File: config.mk
export PLATFORM = asap7
export DESIGN_NAME = fetch_unit
export DESIGN_NICKNAME = d
export VERILOG_FILES = /design/src/rtl/makina_pkg.sv /design/src/rtl/fetch_perf_cnt.sv /design/src/rtl/fetch_unit.sv
export SDC_FILE = /design/constraint.sdc
export NUM_CORES = 1
export LEC_CHECK = 0
export BUFFER_PORTS_ARGS = -buffer_cell BUFx2_ASAP7_75t_R
export CAP_MARGIN = 30
export CELL_PAD_IN_SITES_DETAIL_PLACEMENT = 1
export CELL_PAD_IN_SITES_GLOBAL_PLACEMENT = 2
export CORE_ASPECT_RATIO = 0.9
export CORE_MARGIN = 0.5
export CORE_UTILIZATION = 32
export CORNER = WC
export CTS_CLUSTER_DIAMETER = 10
export DETAILED_ROUTE_END_ITERATION = 6
export GPL_ROUTABILITY_DRIVEN = 1
export MAX_ROUTING_LAYER = M5
export PLACE_DENSITY_LB_ADDON = 0.1
export REMOVE_ABC_BUFFERS = 1
export SYNTH_ARGS = -nofsm -noshare
export SYNTH_HDL_FRONTEND = slang
export SYNTH_SLANG_ARGS = --single-unit
File: constraint.sdc
# times in ps, capacitances in fF
create_clock -name clk -period 420 [get_ports clk]
set_input_delay 42 -clock clk [delete_from_list [all_inputs] [get_ports clk]]
set_output_delay 42 -clock clk [all_outputs]
set_load 5 [all_outputs]
File: src/rtl/makina_pkg.sv
// Shared types and widths for the 16-bit makina core.
// Imported by the fetch stage and its optional performance counters.
package makina_pkg;

    localparam int ADDR_W  = 16;
    localparam int INSTR_W = 16;

    typedef enum logic [1:0] {
        FS_IDLE,
        FS_FETCH,
        FS_WAIT,
        FS_FULL
    } fetch_state_t;

endpackage

File: src/rtl/fetch_perf_cnt.sv
// Fetch performance counters: delivered instructions and flushes.
// Ports: clk, rst_n, fetch_inc_i, flush_inc_i -> fetch_count_o, flush_count_o (16-bit, wrapping).
module fetch_perf_cnt
    import makina_pkg::*;
(
    input  logic              clk,
    input  logic              rst_n,
    input  logic              fetch_inc_i,
    input  logic              flush_inc_i,
    output logic [ADDR_W-1:0] fetch_count_o,
    output logic [ADDR_W-1:0] flush_count_o
);

    logic [ADDR_W-1:0] fetch_q, fetch_d;
    logic [ADDR_W-1:0] flush_q, flush_d;

    always_comb begin
        fetch_d = fetch_q;
        flush_d = flush_q;
        if (fetch_inc_i) fetch_d = fetch_q + 16'd1;
        if (flush_inc_i) flush_d = flush_q + 16'd1;
    end

    always_ff @(posedge clk or negedge rst_n) begin
        if (!rst_n) begin
            fetch_q <= '0;
            flush_q <= '0;
        end else begin
            fetch_q <= fetch_d;
            flush_q <= flush_d;
        end
    end

    assign fetch_count_o = fetch_q;
    assign flush_count_o = flush_q;

endmodule

File: src/rtl/fetch_unit.sv
// Instruction fetch stage: PC, single-outstanding imem reads, decode handoff, redirects.
// Ports: clk, rst_n, pc_write_enabled, branch_target, imem_req_*, imem_rsp_*, instr_*, pc.
// FETCH_PERF_CNT_EN adds fetch_count / flush_count outputs.
module fetch_unit
    import makina_pkg::*;
#(
    parameter logic [ADDR_W-1:0] RESET_PC = 16'h0000,
    parameter logic [ADDR_W-1:0] PC_STEP  = 16'h0001
) (
    input  logic               clk,
    input  logic               rst_n,
    input  logic               pc_write_enabled,
    input  logic [ADDR_W-1:0]  branch_target,
    output logic               imem_req_valid,
    output logic [ADDR_W-1:0]  imem_req_addr,
    input  logic               imem_req_ready,
    input  logic               imem_rsp_valid,
    input  logic [INSTR_W-1:0] imem_rsp_data,
    output logic               instr_valid,
    output logic [INSTR_W-1:0] instr_data,
    output logic [ADDR_W-1:0]  instr_pc,
    input  logic               instr_ready,
    output logic [ADDR_W-1:0]  pc
`ifdef FETCH_PERF_CNT_EN
    ,
    output logic [ADDR_W-1:0]  fetch_count,
    output logic [ADDR_W-1:0]  flush_count
`endif
);

    fetch_state_t       state_q, state_d;
    logic [ADDR_W-1:0]  pc_q, pc_d;
    logic [ADDR_W-1:0]  infl_q, infl_d;
    logic [INSTR_W-1:0] data_q, data_d;
    logic [ADDR_W-1:0]  ipc_q, ipc_d;
    // Set when the outstanding request became stale due to a redirect.
    logic               drop_q, drop_d;

    always_comb begin
        state_d = state_q;
        pc_d    = pc_q;
        infl_d  = infl_q;
        data_d  = data_q;
        ipc_d   = ipc_q;
        drop_d  = drop_q;
        unique case (state_q)
            FS_IDLE: state_d = FS_FETCH;
            FS_FETCH: begin
                if (pc_write_enabled) begin
                    pc_d = branch_target;
                    if (imem_req_ready) begin
                        drop_d  = 1'b1;
                        state_d = FS_WAIT;
                    end
                end else if (imem_req_ready) begin
                    infl_d  = pc_q;
                    state_d = FS_WAIT;
                end
            end
            FS_WAIT: begin
                if (pc_write_enabled) begin
                    pc_d = branch_target;
                    if (imem_rsp_valid) begin
                        drop_d  = 1'b0;
                        state_d = FS_FETCH;
                    end else begin
                        drop_d = 1'b1;
                    end
                end else if (imem_rsp_valid) begin
                    if (drop_q) begin
                        drop_d  = 1'b0;
                        state_d = FS_FETCH;
                    end else begin
                        data_d  = imem_rsp_data;
                        ipc_d   = infl_q;
                        pc_d    = pc_q + PC_STEP;
                        state_d = FS_FULL;
                    end
                end
            end
            FS_FULL: begin
                // A same-cycle handshake completes first; leaving FULL then flushes.
                if (pc_write_enabled) begin
                    pc_d    = branch_target;
                    state_d = FS_FETCH;
                end else if (instr_ready) begin
                    state_d = FS_FETCH;
                end
            end
            default: state_d = FS_IDLE;
        endcase
    end

    always_ff @(posedge clk or negedge rst_n) begin
        if (!rst_n) begin
            state_q <= FS_IDLE;
            pc_q    <= RESET_PC;
            infl_q  <= '0;
            data_q  <= '0;
            ipc_q   <= '0;
            drop_q  <= 1'b0;
        end else begin
            state_q <= state_d;
            pc_q    <= pc_d;
            infl_q  <= infl_d;
            data_q  <= data_d;
            ipc_q   <= ipc_d;
            drop_q  <= drop_d;
        end
    end

    assign imem_req_valid = (state_q == FS_FETCH);
    assign imem_req_addr  = pc_q;
    assign instr_valid    = (state_q == FS_FULL);
    assign instr_data     = data_q;
    assign instr_pc       = ipc_q;
    assign pc             = pc_q;

`ifdef FETCH_PERF_CNT_EN
    logic fetch_inc;
    logic flush_inc;

    assign fetch_inc = instr_valid & instr_ready;
    // Discarded response, or held instruction dropped by a redirect.
    assign flush_inc =
        ((state_q == FS_WAIT) & imem_rsp_valid & (pc_write_enabled | drop_q)) |
        ((state_q == FS_FULL) & pc_write_enabled & ~instr_ready);

    fetch_perf_cnt u_perf (
        .clk           (clk),
        .rst_n         (rst_n),
        .fetch_inc_i   (fetch_inc),
        .flush_inc_i   (flush_inc),
        .fetch_count_o (fetch_count),
        .flush_count_o (flush_count)
    );
`endif

endmodule

==> results.sh, run 1 <==
export IMPL_status="finished, final reports clean"
export IMPL_vdd_drop_max_mv=2.15
export IMPL_synth_seq_cells=67
export IMPL_r2r_start="imem_req_addr[11]"
export IMPL_drtPass1Iterations=2
export IMPL_m3_length_um=537
export IMPL_antenna_left=0
export IMPL_dieArea_um2=191
export IMPL_synth_cells=379
export IMPL_m4_length_um=66
export IMPL_fp_dieW_um=14.5
export IMPL_clock_latency_ps=91
export IMPL_portBuffers=103
export IMPL_clkPwrFrac_pct=14.8
export IMPL_nets=611
export IMPL_synth_xor_area_share_pct=0
export IMPL_h_tree_depth=3
export IMPL_pin_count=104
export IMPL_cp_top_family="simple AND/OR/NAND/NOR gates"
export IMPL_cpMostUsedCell="OR4x1"
export IMPL_worstHoldStart="imem_rsp_data[14]"
export IMPL_min_period_over_period_pct=95.8
export IMPL_fin_worst_skew_ps=6.04
export IMPL_cp_slowest_stage_delay_ps=96
export IMPL_layout_commonest_cell="BUFx2"
export IMPL_crit_start="imem_req_addr[11]"
export IMPL_endpoint_kind="flop"
export IMPL_grt_use_m2_pct=17.9
export IMPL_required_ps=502
export IMPL_clockRootBuffer="BUFx4"
export IMPL_n_antenna_cell=0
export IMPL_fmax_mhz=2480
export IMPL_grt_pass1_wl_um=1880
export IMPL_clk_pin_slew_ps=34
export IMPL_cts_sinks=67
export IMPL_row_count=44
export IMPL_switching_power_w=0.000366
export IMPL_coreArea_um2=160
export IMPL_layout_common_cells="BUFx2 (150), DFFASRHQNx1 (67), TIEHIx1 (67)"
export IMPL_fillers=1103
export IMPL_dp_hpwl_um=843
export IMPL_initial_core_util_pct=33.0
export IMPL_synth_ff_type="DFFASRHQNx1"
export IMPL_ys_seq_area_share_pct=48.2
export IMPL_route_detailed_drc=0
export IMPL_wire_per_inst_um=1.73
export IMPL_crit_fanout=5
export IMPL_grt_max_degree=41
export IMPL_critPathBufInv=0
export IMPL_grt_pass1_vias=4044
export IMPL_hold_path_class="primary input to flop"
export IMPL_syn_cell_area_um2=52.7
export IMPL_max_slew_worst_pin_slew_ps=201
export IMPL_postCtsSetupRepairBufs=0
export IMPL_max_cap_viol_count=0
export IMPL_synth_avg_cell_area_um2=0.139
export IMPL_vias=3994
export IMPL_grt_overflow=0
export IMPL_slew_headroom_pct=37.3
export IMPL_synth_compound_area_share_pct=21.0
export IMPL_yosys_area_share_adder_pct=0
export IMPL_cts_buffers=9
export IMPL_intPower_w=0.000489
export IMPL_die_height_um=13.2
export IMPL_m4_usage_pct=2.01
export IMPL_setup_violations=0
export IMPL_min_period_ps=403
export IMPL_start_kind="flop"
export IMPL_synth_comb_area_leader="compound AO/OA/AOI/OAI gates"
export IMPL_pwr_share_comb_pct=53.1
export IMPL_m3_usage_pct=14.3
export IMPL_cts_tree="done"
export IMPL_setup_tns_ps=0
export IMPL_worstPathArrival_ps=485
export IMPL_m2_length_um=500
export IMPL_drt_initial_drc_count=57
export IMPL_cts_buffer_depth=2
export IMPL_globalRouteTotalUtil_pct=9.89
export IMPL_area_growth_pct=31.1
export IMPL_drive_gt1_share_pct=43.9
export IMPL_drv_slew=0
export IMPL_path_class="flop to flop"
export IMPL_p_leak_nw=691
export IMPL_pwr_density_cell_nw_per_um2=12400
export IMPL_slowest_stage="DFFASRHQNx1"
export IMPL_worst_hold_slack_ps=5.11
export IMPL_grt_setup_unrepaired="no"
export IMPL_power_frac_seq_pct=32.1
export IMPL_path_cells="OR5x1 -> OR4x1 -> OR4x1 -> OA211x2"
export IMPL_hold_viol_final=0
export IMPL_synthDistinctLibCells=31
export IMPL_wirelength_um=1160
export IMPL_synth_warnings=1
export IMPL_synth_simple_area_share_pct=19.1
export IMPL_routabilityCongestion=0.545
export IMPL_p_sw_share_pct=42.8
export IMPL_viasPerCell=6.00
export IMPL_synthArstFlopShare_pct=100
export IMPL_grt_busiest_layer="M2"
-- state kept, by name, indices dropped and copies added, names as in the netlist --
name and cells:
drop_q 1, instr_pc 16, imem_req_addr 16, state_q 2, infl_q 16, instr_data 16
-- metal layers --
metal,up-vias,part of all wire [%]
M2,2191,43
M5,0,4.4
M7,-,0
M1,1560,-
M3,176,46
M4,67,5.7
M6,0,0
-- per-stage QoR --
step | worst slack (ps) | area [um2] | std cells | total power [W] | util (%)
final | 17.5 | 69.1 | 666 | 0.000856 | 43.3
after detailed placement | 23.0 | 65.3 | 627 | 0.000733 | 40.9
after floorplan | -245 | 52.3 | 403 | 0.000594 | -
after global routing | 1.58 | 69.1 | 666 | 0.000890 | 43.3
after CTS | 15.5 | 69.0 | 664 | 0.000864 | 43.2
after global placement | 29.1 | 65.3 | 627 | 0.000730 | 40.9
-- path summary, 6_finish.rpt --
check | to | slack (ps) | depth (start not counted)
setup / recovery | imem_req_addr[15] | 17 | 4
hold reg to reg | instr_pc[5] | 102 | 2
hold / removal | instr_data[14] | 5 | 3
min in group asynchronous | instr_pc[15] | 22 | 3
max in group asynchronous | instr_pc[4] | 269 | 4
setup reg to reg | imem_req_addr[15] | 17 | 4
-- cell usage after synthesis, drive strengths merged (2+ instances only) --
| cell type | count | area, um2 |
|---|---|---|
| AND2 | 21 | 1.84 |
| AND3 | 4 | 0.350 |
| AND4 | 3 | 0.306 |
| AND5 | 4 | 0.467 |
| AO21 | 28 | 2.45 |
| AO221 | 2 | 0.292 |
| AOI21 | 5 | 0.583 |
| AOI211 | 3 | 0.525 |
| AOI22 | 2 | 0.292 |
| BUF | 42 | 3.30 |
| DFFASRHQN | 67 | 25.4 |
| INV | 60 | 2.83 |
| NAND2 | 40 | 3.50 |
| NOR2 | 4 | 0.350 |
| NOR3 | 3 | 0.481 |
| OA21 | 38 | 3.88 |
| OA211 | 14 | 1.63 |
| OAI21 | 3 | 0.350 |
| OAI22 | 4 | 0.583 |
| OR2 | 2 | 0.175 |
| OR3 | 11 | 0.962 |
| OR4 | 9 | 0.919 |
| OR5 | 5 | 0.583 |
-- power by group through the flow --
stage,logic [W],registers [W],clock network [W]
after floorplan,0.000303,0.000292,0
after global placement,0.000452,0.000278,0
after detailed placement,0.000454,0.000279,0
after CTS,0.000458,0.000275,0.000130
after global routing,0.000476,0.000280,0.000134
final,0.000455,0.000275,0.000127
-- layout make-up --
type | instances | area, um2 | share of cell area, %
flip-flops and latches | 67 | 25.4 | 36.7
multi-input cells | 209 | 21.2 | 30.6
repair buffers | 159 | 12.1 | 17.5
tie cells | 67 | 2.93 | 4.24
inverters | 60 | 2.83 | 4.09
well taps | 88 | 2.57 | 3.71
clock buffers | 15 | 2.06 | 2.97
clock inverters | 1 | 0.102 | 0.148
-- repair_timing --
item	CTS	global route
endpoints found under the hold margin	59	2
hold buffers	21	2
gates resized for setup	0	0
-- worst min-delay path, cell delays in order --
cell and delay, ps:
BUFx2 23, AND2x2 28, AO21x1 28
-- kinds of logic (layout without fill, tap and decap cells) --
kind of cell,Yosys count,count (layout)
and+or+nand+nor,107,107
AOI/OAI and AO/OA,102,102
buffers and inverters,102,235
DFF,67,67
other,1,67
(Power assumes the default switching activity.)
==> run 2, diff against run 1 <==
CORE_ASPECT_RATIO = 1.25   (was 0.9)
==> run 2 against run 1 <==
Effect of this change:
- critical path type is now flop to primary output
- core utilization decreased by 0.72 points
- register-to-register slack barely moved
- global-route usage up 0.70 points
- critical endpoint is now imem_req_valid
- die area barely moved
- non-clock buffer count increased by 6
- critical path depth unchanged
- largest power group unchanged
- setup slack worse by 5.6 ps
- combinational power hardly changed
==> results.sh, run 2 (synthesized netlist as in run 1, its figures left out) <==
export IMPL_min_period_over_period_pct=97.2
export IMPL_fmax_mhz=2450
export IMPL_drt_initial_drc_count=72
export IMPL_clk_pin_slew_ps=33
export IMPL_wirelength_um=1210
export IMPL_m4_length_um=60
export IMPL_cts_buffers=9
export IMPL_clockRootBuffer="BUFx4"
export IMPL_area_growth_pct=31.6
export IMPL_viasPerCell=5.92
export IMPL_cts_buffer_depth=2
export IMPL_worstPathArrival_ps=366
export IMPL_h_tree_depth=3
export IMPL_drtPass1Iterations=4
export IMPL_start_kind="flop"
export IMPL_initial_core_util_pct=32.3
export IMPL_slowest_stage="DFFASRHQNx1"
export IMPL_grt_setup_unrepaired="yes"
export IMPL_route_detailed_drc=0
export IMPL_required_ps=378
export IMPL_slew_headroom_pct=53.8
export IMPL_vdd_drop_max_mv=2.12
export IMPL_pwr_density_cell_nw_per_um2=12000
export IMPL_antenna_left=0
export IMPL_p_leak_nw=677
export IMPL_fin_worst_skew_ps=6.29
export IMPL_path_class="flop to primary output"
export IMPL_setup_violations=0
export IMPL_cts_tree="done"
export IMPL_m2_length_um=500
export IMPL_m3_length_um=616
export IMPL_cpMostUsedCell="BUFx2"
export IMPL_layout_common_cells="BUFx2 (158), DFFASRHQNx1 (67), TIEHIx1 (67)"
export IMPL_min_period_ps=408
export IMPL_die_height_um=15.4
export IMPL_max_cap_viol_count=0
export IMPL_nets=617
export IMPL_hold_path_class="primary input to flop"
export IMPL_cts_sinks=67
export IMPL_worst_hold_slack_ps=6.78
export IMPL_pin_count=104
export IMPL_grt_pass1_vias=4096
export IMPL_clock_latency_ps=92
export IMPL_drive_gt1_share_pct=44.5
export IMPL_hold_viol_final=0
export IMPL_portBuffers=103
export IMPL_dieArea_um2=192
export IMPL_dp_hpwl_um=854
export IMPL_cp_slowest_stage_delay_ps=100
export IMPL_routabilityCongestion=0.562
export IMPL_p_total_w=0.000836
export IMPL_fin_cells=690
export IMPL_grt_overflow=0
export IMPL_layout_commonest_cell="BUFx2"
export IMPL_fp_dieW_um=12.5
export IMPL_setup_tns_ps=0
export IMPL_row_count=53
export IMPL_n_antenna_cell=0
export IMPL_grt_pass1_wl_um=1960
export IMPL_coreArea_um2=163
export IMPL_vias=4087
export IMPL_max_slew_worst_pin_slew_ps=148
export IMPL_drv_slew=0
export IMPL_dp_slack_ps=22.3
export IMPL_globalRouteTotalUtil_pct=10.6
export IMPL_crit_fanout=6
export IMPL_wire_per_inst_um=1.76
export IMPL_status="finished, final reports clean"
export IMPL_endpoint_kind="primary output"
export IMPL_grt_max_degree=35
export IMPL_dp_cells=647
export IMPL_fin_ws_ps=11.8
export IMPL_post_cts_resized=0
export IMPL_fillers=1129
export IMPL_path_cells="INVx1 -> BUFx2 -> AND2x2 -> BUFx2"
## run 2: changes by cell type in the layout (fill, tap and decap cells not counted), moves of 2 or more
cell | before | now
BUFx10 | 3 | 1
INVx4 | 0 | 2
BUFx8 | 3 | 1
BUFx3 | 3 | 7
BUFx6f | 6 | 2
BUFx2 | 150 | 158
## run 2: cell type report
class,instances,area (um2),area share (%)
well taps,106,3.09,4.45
clock inverters,3,0.248,0.357
multi-input cells,209,21.2,30.5
clock buffers,13,1.44,2.08
inverters,60,2.83,4.08
flip-flops and latches,67,25.4,36.6
tie cells,67,2.93,4.22
repair buffers,165,12.3,17.7
## run 2: worst paths after layout
kind	depth (start not counted)	slack, ps	end	startpoint
max	4	12	imem_req_valid	state_q[0]
min	4	7	state_q[1]	instr_ready
max reg2reg	4	18	imem_req_addr[15]	imem_req_addr[11]
min reg2reg	2	101	instr_pc[0]	infl_q[0]
max in group asynchronous	5	263	instr_data[3]	rst_n
min in group asynchronous	4	19	infl_q[5]	rst_n
## run 2: through the flow
stage	util, %	cell area, um2
floorplan	-	52.3
global placement	40.3	65.7
detailed placement	40.3	65.7
CTS	42.5	69.3
global route	42.6	69.4
finish	42.6	69.4
## run 2: what timing repair did
item / CTS / global route
pin swaps: 0 / 0
hold endpoints to repair: 57 / 1
hold buffers: 25 / 1
setup buffers: 1 / 0
setup endpoints to repair: 1 / 1
## run 2: routing by layer
metal  part of all wire [%]  global-route usage [%]  vias up
M7                        0                       -        -
M6                        0                       -        0
M5                      3.0                    2.27        0
M4                      4.9                    1.89       61
M3                       51                    17.3      180
M2                       41                    18.2     2274
M1                        -                       -     1572
## run 2: worst max-delay path, delay by kind of cell, from the launching register on
family        cells  cell delay, ps
buf+inv           3             135
flops             1             100
simple gates      1              40
## run 2: where the power goes
group          internal, W  leakage, nW  switching [W]
clock            0.0000504         28.2      0.0000545
sequential        0.000238          156      0.0000367
combinational     0.000179          492       0.000277
